--- src/rtl/sd_cmd_tx_if.sv ---
// Command-side bus of the SPI-mode SD command transmitter.
// The controller drives request fields and the SCLK falling-edge strobe.
interface sd_cmd_tx_if;
  logic        start;
  logic [5:0]  cmd;
  logic [31:0] arg;
  logic        sclkEn;
  logic        DI;
  logic        csN;
  logic        busy;
  logic        isCmdFinish;

  modport master (
    output start, cmd, arg, sclkEn,
    input  DI, csN, busy, isCmdFinish
  );

  modport slave (
    input  start, cmd, arg, sclkEn,
    output DI, csN, busy, isCmdFinish
  );
endinterface

--- src/rtl/sd_cmd_tx.sv ---
// SPI-mode SD command transmitter: shifts a 48-bit command frame out on DI,
// framed by idle ones, one bit per SCLK falling-edge strobe.
module sd_cmd_tx #(
  parameter int PRE_BITS  = 8,
  parameter int POST_BITS = 8
) (
  input  logic         clk,
  input  logic         reset,
  sd_cmd_tx_if.slave   bus
);

  typedef enum logic [2:0] {IDLE, PRE, FRAME, POST, FIN} state_t;

  localparam logic [7:0] PRE_LAST   = 8'(PRE_BITS - 1);
  localparam logic [7:0] POST_LAST  = 8'(POST_BITS - 1);
  localparam logic [7:0] FRAME_LAST = 8'd47;

  state_t      r_state;
  logic [7:0]  r_bitCnt;
  logic [47:0] r_frame;
  logic        r_di;
  logic        r_csN;
  logic        r_busy;
  logic        r_finish;

  logic [39:0] w_crcMsg;
  logic [6:0]  w_crc;
  logic [47:0] w_loadFrame;

  // CRC7 (x^7 + x^3 + 1) over the 40 header bits, MSB first, computed at load.
  function automatic logic [6:0] crc7(input logic [39:0] d);
    logic [6:0] c;
    logic       fb;
    c = 7'd0;
    for (int i = 39; i >= 0; i--) begin
      fb = d[i] ^ c[6];
      c  = {c[5:0], 1'b0};
      if (fb) c = c ^ 7'h09;
    end
    return c;
  endfunction

  assign w_crcMsg    = {2'b01, bus.cmd, bus.arg};
  assign w_crc       = crc7(w_crcMsg);
  assign w_loadFrame = {w_crcMsg, w_crc, 1'b1};

  always_ff @(posedge clk or posedge reset) begin
    if (reset) begin
      r_state  <= IDLE;
      r_bitCnt <= 8'd0;
      r_frame  <= 48'd0;
      r_di     <= 1'b1;
      r_csN    <= 1'b1;
      r_busy   <= 1'b0;
      r_finish <= 1'b0;
    end else begin
      r_finish <= 1'b0;
      case (r_state)
        IDLE: begin
          r_di     <= 1'b1;
          r_csN    <= 1'b1;
          r_busy   <= 1'b0;
          r_bitCnt <= 8'd0;
          if (bus.start) begin
            r_frame <= w_loadFrame;
            r_busy  <= 1'b1;
            r_csN   <= 1'b0;
            r_state <= (PRE_BITS == 0) ? FRAME : PRE;
          end
        end
        PRE: begin
          if (bus.sclkEn) begin
            r_di <= 1'b1;
            if (r_bitCnt == PRE_LAST) begin
              r_bitCnt <= 8'd0;
              r_state  <= FRAME;
            end else begin
              r_bitCnt <= r_bitCnt + 8'd1;
            end
          end
        end
        FRAME: begin
          if (bus.sclkEn) begin
            r_di    <= r_frame[47];
            r_frame <= {r_frame[46:0], 1'b0};
            if (r_bitCnt == FRAME_LAST) begin
              r_bitCnt <= 8'd0;
              r_state  <= (POST_BITS == 0) ? FIN : POST;
            end else begin
              r_bitCnt <= r_bitCnt + 8'd1;
            end
          end
        end
        POST: begin
          if (bus.sclkEn) begin
            r_di <= 1'b1;
            if (r_bitCnt == POST_LAST) begin
              r_bitCnt <= 8'd0;
              r_state  <= FIN;
            end else begin
              r_bitCnt <= r_bitCnt + 8'd1;
            end
          end
        end
        FIN: begin
          // One extra strobe so the final bit is held for a full SCLK period.
          if (bus.sclkEn) begin
            r_finish <= 1'b1;
            r_busy   <= 1'b0;
            r_csN    <= 1'b1;
            r_di     <= 1'b1;
            r_state  <= IDLE;
          end
        end
        default: r_state <= IDLE;
      endcase
    end
  end

  assign bus.DI          = r_di;
  assign bus.csN         = r_csN;
  assign bus.busy        = r_busy;
  assign bus.isCmdFinish = r_finish;

endmodule

--- src/flat_wrapper.sv ---
// flat-port wrapper written by rule: the top's interface ports become plain ports
module sd_cmd_tx_flat 
#(
  parameter int PRE_BITS  = 8,
  parameter int POST_BITS = 8
)
  (clk, reset, bus_start, bus_cmd, bus_arg, bus_sclkEn, bus_DI, bus_csN, bus_busy, bus_isCmdFinish);
  sd_cmd_tx_if bus_i ();
  input  logic clk;
  input  logic reset;
  input wire logic [$bits(bus_i.start)-1:0] bus_start;
  input wire logic [$bits(bus_i.cmd)-1:0] bus_cmd;
  input wire logic [$bits(bus_i.arg)-1:0] bus_arg;
  input wire logic [$bits(bus_i.sclkEn)-1:0] bus_sclkEn;
  output wire logic [$bits(bus_i.DI)-1:0] bus_DI;
  output wire logic [$bits(bus_i.csN)-1:0] bus_csN;
  output wire logic [$bits(bus_i.busy)-1:0] bus_busy;
  output wire logic [$bits(bus_i.isCmdFinish)-1:0] bus_isCmdFinish;
  assign bus_i.start = bus_start;
  assign bus_i.cmd = bus_cmd;
  assign bus_i.arg = bus_arg;
  assign bus_i.sclkEn = bus_sclkEn;
  assign bus_DI = bus_i.DI;
  assign bus_csN = bus_i.csN;
  assign bus_busy = bus_i.busy;
  assign bus_isCmdFinish = bus_i.isCmdFinish;
  sd_cmd_tx #(.PRE_BITS(PRE_BITS), .POST_BITS(POST_BITS)) u_core (.clk(clk), .reset(reset), .bus(bus_i));
endmodule
--- config.mk ---
export PLATFORM = asap7
export DESIGN_NAME = sd_cmd_tx_flat
export DESIGN_NICKNAME = d
export VERILOG_FILES = /design/src/rtl/sd_cmd_tx_if.sv /design/src/rtl/sd_cmd_tx.sv /design/src/flat_wrapper.sv
export SDC_FILE = /design/constraint.sdc
export NUM_CORES = 1
export LEC_CHECK = 0
export ABC_AREA = 1
export BUFFER_PORTS_ARGS = -buffer_cell BUFx3_ASAP7_75t_R
export CAP_MARGIN = 15
export CORE_AREA = 1 1 14.2 14.4
export CORNER = TC
export DETAILED_ROUTE_END_ITERATION = 8
export DIE_AREA = 0 0 15.2 15.4
export GPL_ROUTABILITY_DRIVEN = 0
export SYNTH_ARGS = -nofsm -noshare
export SYNTH_HDL_FRONTEND = slang
export SYNTH_SLANG_ARGS = --single-unit
--- constraint.sdc ---
# times in ps, capacitances in fF
create_clock -name clk -period 1355 [get_ports clk]
set_clock_uncertainty 5 [all_clocks]
set_input_delay 271 -clock clk [delete_from_list [all_inputs] [get_ports clk]]
set_output_delay 271 -clock clk [all_outputs]
set_load 0.5 [all_outputs]
==> results by group, run 1 <==
Drt
  • Mean routed wirelength per cell: 1.93 um
  • 1st-iter DRT viols: 98
  • Post-route ant nets: 0
  • Post-Route WL: 1350 um
  • Residual DRC: 0
  • Vias: 4689
  • Via density per instance: 6.74
  • Detailed-router iteration count before antenna repair: 4

Setup path
  • Delay-heaviest family, CP: XOR/XNOR gates
  • Endpoint type of the worst setup path: flop
  • CP required: 1390 ps
  • R2R Setup Slk: 730 ps
  • Cell count of the worst reg-to-reg path: 8
  • Slowest Stage Delay on Critical Path: 48 ps
  • Cell Chain, Critical Path: BUFx3, XOR2x1, XOR2x2, OAI21x1, NAND2x1, XNOR2x2, NOR2x1, NOR2x1, XOR2x2, XOR2x1, XOR2x1, XOR2x1, NOR2x1, OAI22x1
  • FF-to-FF Start: u_core.r_state[1]$_DFFE_PP0P_
  • Critical path origin: bus_cmd[1]
  • Cell repeated most along the worst path: XOR2x1
  • CP Launch Type: input pin
  • R2r endpoint: u_core.r_frame[5]$_DFFE_PP0P_
  • Slowest-stage cell, CP: XNOR2x2
  • Largest fanout on the critical path: 6
  • Worst setup endpoint: u_core.r_frame[6]$_DFFE_PP0P_
  • Bufs and invs on worst path: 1
  • Worst EP arrival: 677 ps
  • Worst path depth: 14
  • WS Path Type: in2reg

Synthesis
  • Top cells by area, synth: DFFASRHQNx1, XOR2x2, AOI21x1, NAND2x1, OA211x2
  • YS warnings: 1
  • Async S/R FF share, synth: 100%
  • Library cells used by synthesis: 31
  • Synth Flop Type: DFFASRHQNx1
  • Netlist Area Pre-Place: 69.6 sq um
  • Cell taking the most area after synthesis: DFFASRHQNx1
  • Avg Cell Area, Syn: 0.140 sq um
  • Post-synth top area share: 34.3%
  • Seq/Total Area, Yosys: 34.3%
  • Post-synthesis cell count: 496
  • FF+latch count, synth: 63

Timing
  • Setup TNS: 0 ps
  • Final setup violation count: 0
  • Relative slew slack: 16.6%
  • Fmax: 1560 MHz
  • Period utilization: 47.4%
  • Worst-Margin Slew: 267 ps
  • Final hold vios: 0
  • RSZ-0062 raised after global routing: no
  • Min cycle time layout: 642 ps
  • Max Slew Vio Count: 0

Layout
  • Fin util: 45.7%
  • # diodes: 0
  • Share of layout cells above drive strength 1: 29.4%
  • Final nets: 636
  • Area Growth Syn to Fin: 14.0%

Power and ir drop
  • Pleak: 59.3 nW
  • P_sw: 187 uW
  • Power, Total: 437 uW
  • Max rail drop VDD: 2.54 mV
  • P per Cell Area: 5500 nW/um^2
  • Comb power frac: 64.1%
  • Int Pwr: 249 uW
  • Clk pwr share: 10.5%
  • Seq pwr share: 25.4%
  • Sw frac: 42.9%

Floorplanning
  • Io pins: 46
  • FP Rows: 49
  • Die ar.: 234 sq um
  • Starting Density: 40.1%
  • Die H: 15.4 um
  • Total core area: 174 sq um
  • Chip width: 15.2 um

Clock tree
  • # resized after CTS: 0
  • Clk Latency, worst-skew pair: 63 ps
  • Max clock buf depth: 2
  • Number of hold buffers added after cts: 0
  • Clock transition at path regs: 22 ps
  • Root Buffer: BUFx4
  • Number of CTS-inserted buffers: 9
  • H-tree levels: 3
  • CTS tree: done
  • Post CTS Setup Buffer Count: 0
  • Number of clock sinks: 63

GRT
  • Vias in the first global route: 4450
  • Pin count of the biggest net entering global routing: 64
  • First-pass GRT wire length: 2200 um
  • Gr usage total: 7.25%
  • Final global-route overflow total: 0

Run status
  • Outcome: finished, final reports clean

Place
  • PortBufs: 45
  • Hpwl dp: 983 um

Run
  • Max-Cap Viols: 0

Worst hold path
  • Hold Crit Class: reg2reg
cells by family (layout without fill, tap and decap cells):
family,Yosys count,in the layout,synth area share (%)
buffers and inverters,73,113,5.97
XOR/XNOR,72,72,16.9
flip-flops,63,63,34.3
other,1,63,0.0628
AO/OA/AOI/OAI,147,147,24.0
AND/OR/NAND/NOR,140,140,18.8
flip-flops by register name, summed over array words and instances (netlist names):
register and cells:
u_core.r_frame 48, u_core.bus.isCmdFinish 1, u_core.bus.busy 1, u_core.bus.DI 1, u_core.r_state 3, u_core.bus.csN 1
u_core.r_bitCnt 8
metrics by stage:
step                      hold slack (ps)  setup WS (ps)  area, sq um  cells
final                                51.1            713         79.4    696
after CTS                            51.3            713         79.4    696
after global placement               51.4            651         77.4    681
after floorplan                      49.7            671         72.3    558
after global routing                 52.9            697         79.4    696
after detailed placement             51.8            646         77.4    681
power groups by stage:
| stage | Combinational (mW) | Sequential, mW | Clock [mW] |
|---|---|---|---|
| floorplan | 0.262 | 0.107 | 0 |
| global placement | 0.280 | 0.112 | 0 |
| detailed placement | 0.281 | 0.112 | 0 |
| CTS | 0.282 | 0.111 | 0.0462 |
| global route | 0.295 | 0.113 | 0.0482 |
| finish | 0.280 | 0.111 | 0.0458 |
worst min path at each step:
stage,start,end,depth (start not counted)
floorplan,u_core.r_frame[5]$_DFFE_PP0P_,u_core.r_frame[5]$_DFFE_PP0P_,1
global placement,u_core.r_frame[5]$_DFFE_PP0P_,u_core.r_frame[5]$_DFFE_PP0P_,1
detailed placement,u_core.r_frame[5]$_DFFE_PP0P_,u_core.r_frame[5]$_DFFE_PP0P_,1
CTS,u_core.r_frame[5]$_DFFE_PP0P_,u_core.r_frame[5]$_DFFE_PP0P_,1
global route,u_core.r_frame[2]$_DFFE_PP0P_,u_core.r_frame[2]$_DFFE_PP0P_,1
finish,u_core.r_frame[5]$_DFFE_PP0P_,u_core.r_frame[5]$_DFFE_PP0P_,1
cell usage in the layout, fill, tap and decap left out:
cell,Yosys,routed
INVx1,50,48
NOR2x1,34,34
XOR2x1,14,14
OAI21x1,17,17
AOI221x1,1,1
NAND2x2,3,3
OA211x2,37,37
NAND3x1,4,4
OA21x2,5,5
XOR2x2,49,49
AOI22x1,1,1
DFFASRHQNx1,63,63
AO32x1,1,1
AO22x1,1,1
NOR2x2,1,1
AND5x1,1,1
OAI22x1,5,5
BUFx4,0,9
AO21x1,22,22
OR3x1,21,21
OR5x1,1,1
OR2x2,1,1
TIEHIx1,1,63
AND4x1,1,1
AND2x2,6,6
BUFx8,0,4
INVx2,0,2
BUFx10,0,1
INVx5,0,1
NAND2x1,50,50
XNOR2x2,9,9
NOR3x1,3,3
BUFx3,0,48
AND3x1,14,14
AOI21x1,57,57
synthesized netlist by cell type (5+ instances only):
library cell  number
DFFASRHQNx1       63
XOR2x2            49
OR3x1             21
AOI21x1           57
OA21x2             5
AO21x1            22
OAI21x1           17
OA211x2           37
INVx1             50
OAI22x1            5
XOR2x1            14
BUFx2             19
NOR2x1            34
AND2x2             6
NAND2x1           50
XNOR2x2            9
AND3x1            14
worst register-to-register path: stages, from the launching register on:
cell and delay (ps):
DFFASRHQNx1 142, INVx1 81, AND3x1 37, AOI21x1 26
AND2x2 88, INVx2 141, AO21x1 52, AO21x1 26
OAI21x1 9
layout make-up:
class	instances	area, sq um
fill	924	94.2
clock buffer	14	1.82
clock inverter	1	0.102
sequential	63	23.9
timing repair buffer	48	4.20
multi-input combinational	359	41.5
tie	63	2.76
tap	98	2.86
inverter	50	2.22
metal layers:
metal	routed length (um)	track usage, %	up-vias
M1	-	-	1772
M4	96	2.26	37
M6	0	0	0
M5	34	1.94	0
M2	552	17.1	2679
M7	0	0	-
M3	663	14.2	201
(Power assumes the default switching activity.)
==> inputs of run 2 (changes only) <==
ABC_AREA = 0   (was 1)
CORE_AREA = 1 1 13.1 13.3   (was 1 1 14.2 14.4)
DIE_AREA = 0 0 14.1 14.3   (was 0 0 15.2 15.4)
clock period = 610 ps   (was 1355 ps; I/O delays follow)
==> run 2 against run 1 <==
  * Die area fell by 14%
  * Sequential share of layout area rose by 4.9 points
  * Synthesized cell count fell by 26%
  * Sequential power rose by 120%
  * Power rose by 57%
  * Worst hold slack got worse by 0.35 ps
  * Wire length fell by 22%
  * Clock-buffer cell count fell by 5
  * Critical path depth fell by 3
  * Largest power group unchanged
==> results by group, run 2 <==
Run status
  • Outcome: finished, final reports clean

Power and ir drop
  • Sw frac: 38.3%
  • P per Cell Area: 10100 nW/um^2
  • Int Pwr: 424 uW
  • Seq pwr share: 35.2%
  • Pleak: 46.2 nW
  • Comb power frac: 52.0%
  • Max rail drop VDD: 2.27 mV
  • Clk pwr share: 12.8%
  • P_sw: 263 uW

Setup path
  • CP Launch Type: input pin
  • Cell repeated most along the worst path: XNOR2x2
  • FF-to-FF Start: u_core.r_state[1]$_DFFE_PP0P_
  • CP required: 649 ps
  • Worst EP arrival: 443 ps
  • Slowest Stage Delay on Critical Path: 43 ps
  • Endpoint type of the worst setup path: flop
  • Cell count of the worst reg-to-reg path: 7
  • WS Path Type: in2reg
  • Slowest-stage cell, CP: XNOR2x2
  • R2r endpoint: u_core.r_frame[7]$_DFFE_PP0P_
  • R2R Setup Slk: 211 ps
  • Largest fanout on the critical path: 3
  • Cell Chain, Critical Path: BUFx3, XOR2x1, XNOR2x2, XOR2x2, XNOR2x2, XNOR2x2, XNOR2x2, XNOR2x1, XNOR2x1, AO221x1, OAI21x1

Clock tree
  • Clk Latency, worst-skew pair: 66 ps
  • Number of clock sinks: 63
  • Number of CTS-inserted buffers: 9
  • CTS tree: done
  • Max clock buf depth: 2
  • H-tree levels: 3
  • Clock transition at path regs: 25 ps
  • Number of hold buffers added after cts: 0
  • Root Buffer: BUFx4
  • # resized after CTS: 0
  • Post CTS Setup Buffer Count: 0

GRT
  • First-pass GRT wire length: 1700 um
  • Vias in the first global route: 3488
  • Final global-route overflow total: 0
  • Pin count of the biggest net entering global routing: 53
  • Gr usage total: 6.71%

Floorplanning
  • Total core area: 146 sq um
  • Starting Density: 40.0%
  • FP Rows: 45
  • Chip width: 14.1 um
  • Die H: 14.3 um
  • Io pins: 46
  • Die ar.: 202 sq um

Drt
  • Vias: 3654
  • Via density per instance: 6.48
  • Detailed-router iteration count before antenna repair: 4
  • M4 routed WL: 75 um
  • M3 wire length: 531 um
  • Residual DRC: 0
  • WL M2: 407 um
  • DR top layer: M5
  • Post-route ant nets: 0
  • 1st-iter DRT viols: 84
  • Post-Route WL: 1050 um
  • Mean routed wirelength per cell: 1.86 um

Synthesis
  • Synth Flop Type: DFFASRHQNx1
  • YS warnings: 1
  • Top cells by area, synth: DFFASRHQNx1, XNOR2x2, AOI21x1, OA211x2, NAND2x1
  • Avg Cell Area, Syn: 0.159 sq um
  • Largest family of logic cells by synthesized area: compound AO/OA/AOI/OAI gates
  • Netlist Area Pre-Place: 58.6 sq um
  • Synth cell count leaders: DFFASRHQNx1, NAND2x1, XNOR2x2
  • Cell taking the most area after synthesis: DFFASRHQNx1
  • Compound-Gate Fraction of Synth Area: 21.4%
  • FF+latch count, synth: 63
  • Library cells used by synthesis: 27
  • Adder-cell share of the synthesized area: 0%
  • Post-synthesis simple-gate area fraction: 13.0%
  • Post-synthesis cell count: 369
  • Async S/R FF share, synth: 100%
  • Seq/Total Area, Yosys: 40.8%
  • Most frequent cell after synthesis: DFFASRHQNx1
  • XOR/XNOR Fraction of Synth Area: 20.8%
  • Post-synth top area share: 40.8%

Layout
  • # fillers: 760
  • Area Growth Syn to Fin: 16.6%
  • Final nets: 511
  • Most flops, register: u_core.r_frame
  • Fin util: 46.7%
  • Share of layout cells above drive strength 1: 36.1%
  • # diodes: 0
  • Largest registers: u_core.r_frame (48), u_core.r_bitCnt (8), u_core.r_state (3)
  • Post-route cell area: 68.3 sq um
  • Commonest non-fill, non-tap cells in the layout: DFFASRHQNx1, TIEHIx1, BUFx3, NAND2x1, XNOR2x2
  • Max reg flops: 48
  • Final Non-Filler Cells: 564

Timing
  • Relative slew slack: 36.6%
  • RSZ-0062 raised after global routing: no
  • Max Slew Vio Count: 0
  • Final setup violation count: 0
  • Setup TNS: 0 ps
  • Final hold vios: 0
  • Fmax: 2480 MHz
  • Period utilization: 66.2%
  • Min cycle time layout: 404 ps
  • Worst-Margin Slew: 203 ps

Place
  • Placed Instances: 548
  • Placed inst area: 66.6 sq um
  • Hpwl dp: 786 um
  • PortBufs: 45

Run
  • Max-Cap Viols: 0

Worst hold path
  • Hold path cells: 1
  • Hold Crit Class: reg2reg
  • Hold path startpoint: u_core.r_frame[3]$_DFFE_PP0P_
  • Min-Delay Endpoint: u_core.r_frame[3]$_DFFE_PP0P_
run 2: how the worst max path moves through the flow:
stage	from	endpoint	slack, ps	cells past startpoint
6_report	bus_cmd[2]	u_core.r_frame[5]$_DFFE_PP0P_	206	11
5_1_grt	u_core.r_state[1]$_DFFE_PP0P_	u_core.r_frame[7]$_DFFE_PP0P_	195	7
4_1_cts	bus_cmd[0]	u_core.r_frame[5]$_DFFE_PP0P_	208	11
3_5_place_dp	bus_cmd[2]	u_core.r_frame[5]$_DFFE_PP0P_	134	11
3_3_place_gp	bus_cmd[0]	u_core.r_frame[5]$_DFFE_PP0P_	138	11
2_1_floorplan	bus_arg[25]	u_core.r_frame[5]$_DFFE_PP0P_	166	10
run 2: cell type report:
class                           count  area [sq um]  share of cell area (%)
Multi-Input combinational cell    266          32.3                    47.3
Clock inverter                      7         0.700                    1.03
Sequential cell                    63          23.9                    35.0
Inverter                           17         0.758                    1.11
Timing Repair Buffer               49          4.34                    6.36
Tap cell                           90          2.62                    3.84
Tie cell                           63          2.76                    4.04
Clock buffer                        9         0.919                    1.35
run 2: power groups by stage:
stage	logic, mW	clock network, mW	registers [mW]
after floorplan	0.327	0	0.237
after global routing	0.374	0.0940	0.245
after detailed placement	0.360	0	0.245
after global placement	0.355	0	0.245
after CTS	0.359	0.0896	0.242
final	0.357	0.0881	0.242
run 2: worst max-delay path: cells and delay by family:
family / cells / cell delay [ps]
buffers and inverters: 1 / 18
AO/OA/AOI/OAI: 2 / 42
XOR/XNOR: 8 / 259
run 2: cells by family (layout without fill, tap and decap cells):
kind of cell | after synthesis | after routing
AND/OR/NAND/NOR | 85 | 85
AO/OA/AOI/OAI | 107 | 107
XOR/XNOR | 74 | 74
flip-flops | 63 | 63
other | 1 | 63
buffers and inverters | 39 | 82
run 2: per-layer routing:
metal | track usage [%] | up-vias
M5 | 2.57 | 0
M7 | 0 | -
M6 | 0 | 0
M1 | - | 1373
M4 | 2.52 | 31
M3 | 13.1 | 142
M2 | 14.8 | 2108
run 2: through the flow:
step	setup WS [ps]	power (mW)	hold WS, ps
2_1_floorplan	166	0.565	48.9
3_3_place_gp	138	0.600	50.7
3_5_place_dp	134	0.605	51.4
4_1_cts	208	0.690	50.4
5_1_grt	195	0.714	52.1
6_report	206	0.687	50.7
==> inputs of run 3 (changes only) <==
clock period = 360 ps   (was 610 ps; I/O delays follow)
==> run 3 against run 2 <==
  * Power up 77%
  * Clock-buffer cell count increased by 3
  * Global-route usage increased by 0.12 points
  * Register-to-register slack worse by 190 ps
  * Critical path type unchanged
  * Wire length rose by 2.5%
  * Die area unchanged
==> results by group, run 3 (same netlist as run 2, synthesis figures left out) <==
Run status
  • Outcome: finished, final reports clean

Place
  • PortBufs: 45
  • Hpwl dp: 789 um

Floorplanning
  • Io pins: 46
  • FP Rows: 45
  • Die ar.: 202 sq um
  • Total core area: 146 sq um
  • Die H: 14.3 um
  • Starting Density: 40.0%
  • Chip width: 14.1 um

Clock tree
  • CTS tree: done
  • Root Buffer: BUFx4
  • # resized after CTS: 0
  • Number of clock sinks: 63
  • Number of CTS-inserted buffers: 9
  • Number of hold buffers added after cts: 0
  • Max clock buf depth: 2
  • Clock transition at path regs: 21 ps
  • Clk Latency, worst-skew pair: 63 ps
  • H-tree levels: 3
  • Post CTS Setup Buffer Count: 0

GRT
  • Final global-route overflow total: 0
  • Vias in the first global route: 3696
  • First-pass GRT wire length: 1750 um
  • Gr usage total: 6.84%
  • Pin count of the biggest net entering global routing: 82

Layout
  • # diodes: 0
  • Largest registers: u_core.r_frame (48), u_core.r_bitCnt (8), u_core.r_state (3)
  • Commonest non-fill, non-tap cells in the layout: BUFx3, DFFASRHQNx1, TIEHIx1, NAND2x1, XNOR2x2
  • Max reg flops: 48
  • Most flops, register: u_core.r_frame
  • Most common cell after layout, fill and taps aside: BUFx3
  • # fillers: 751
  • Final nets: 545
  • Share of layout cells above drive strength 1: 40.4%
  • Area Growth Syn to Fin: 22.2%

Drt
  • Post-Route WL: 1070 um
  • Detailed-router iteration count before antenna repair: 3
  • Vias: 3814
  • Post-route ant nets: 0
  • 1st-iter DRT viols: 80
  • Mean routed wirelength per cell: 1.80 um
  • Via density per instance: 6.38
  • Residual DRC: 0

Setup path
  • WS Path Type: in2reg
  • Largest fanout on the critical path: 3
  • Worst EP arrival: 390 ps
  • Endpoint type of the worst setup path: flop
  • CP Launch Type: input pin
  • CP required: 398 ps
  • Cell count of the worst reg-to-reg path: 6

Power and ir drop
  • Sw frac: 36.3%
  • Max rail drop VDD: 4.38 mV
  • P_sw: 443 uW
  • Clk pwr share: 12.8%
  • Power, Total: 1.22 mW
  • P per Cell Area: 17000 nW/um^2
  • Seq pwr share: 33.0%
  • Pleak: 50.6 nW
  • Int Pwr: 776 uW
  • Comb power frac: 54.2%

Run
  • Max-Cap Viols: 0

Timing
  • Setup TNS: 0 ps
  • Worst-Margin Slew: 122 ps
  • RSZ-0062 raised after global routing: no
  • Fmax: 2840 MHz
  • Final hold vios: 0
  • Relative slew slack: 62.0%
  • Min cycle time layout: 352 ps
  • Max Slew Vio Count: 0
  • Final setup violation count: 0
  • Period utilization: 97.7%

Worst hold path
  • Hold path cells: 2
  • Hold Crit Class: in2reg
[run 3: layout make-up]
class,count,area (sq um),share of cell area [%]
Clock buffer,12,1.40,1.96
Clock inverter,4,0.321,0.448
Inverter,17,0.758,1.06
Multi-Input combinational cell,266,32.3,45.1
Sequential cell,63,23.9,33.4
Tap cell,90,2.62,3.67
Tie cell,63,2.76,3.85
Timing Repair Buffer,83,7.55,10.6
[run 3: path summary, 6_finish.rpt]
| check | startpoint | end | slack [ps] |
|---|---|---|---|
| hold / removal | bus_sclkEn | u_core.r_frame[0]$_DFFE_PP0P_ | 29 |
| setup reg to reg | u_core.r_state[1]$_DFFE_PP0P_ | u_core.r_frame[42]$_DFFE_PP0P_ | 17 |
| max in group asynchronous | reset | u_core.bus.DI$_DFFE_PP1P_ | 266 |
| min in group asynchronous | reset | u_core.r_bitCnt[4]$_DFFE_PP0P_ | 32 |
| setup / recovery | bus_cmd[2] | u_core.r_frame[5]$_DFFE_PP0P_ | 8 |
| hold reg to reg | u_core.r_frame[3]$_DFFE_PP0P_ | u_core.r_frame[3]$_DFFE_PP0P_ | 50 |
[run 3: stage by stage]
| step | cells | hold slack, ps | cell area, sq um | setup WS [ps] | utilization (%) |
|---|---|---|---|---|---|
| final | 598 | 29.3 | 71.6 | 8.25 | 48.9 |
| after global routing | 598 | 27.1 | 71.6 | 4.73 | 48.9 |
| after CTS | 598 | 26.5 | 71.6 | 10.4 | 48.9 |
| after detailed placement | 582 | 51.0 | 69.9 | -62.8 | 47.7 |
| after global placement | 582 | 50.6 | 69.9 | -58.3 | 47.7 |
| after floorplan | 431 | 48.9 | 61.3 | -31.3 | - |
[run 3: routing by layer]
layer	wire length, um	GRT usage (%)	vias up
M5	44	3.15	0
M2	399	14.6	2171
M1	-	-	1442
M7	0	0	-
M4	75	1.98	37
M6	0	0	0
M3	555	13.7	164
[run 3: critical path, cell delays in order]
cell and delay (ps):
BUFx3 17, XOR2x1 29, XNOR2x2 43, XOR2x2 35
XNOR2x2 36, XNOR2x2 30, XNOR2x2 36, XNOR2x1 25
XNOR2x1 23, AO221x1 33, OAI21x1 9
[run 3: power by group through the flow]
| stage | Sequential [mW] | Combinational (mW) | Clock [mW] |
|---|---|---|---|
| 2_1_floorplan | 0.402 | 0.555 | 0 |
| 3_3_place_gp | 0.407 | 0.653 | 0 |
| 3_5_place_dp | 0.409 | 0.663 | 0 |
| 4_1_cts | 0.403 | 0.663 | 0.159 |
| 5_1_grt | 0.409 | 0.689 | 0.166 |
| 6_report | 0.403 | 0.661 | 0.156 |
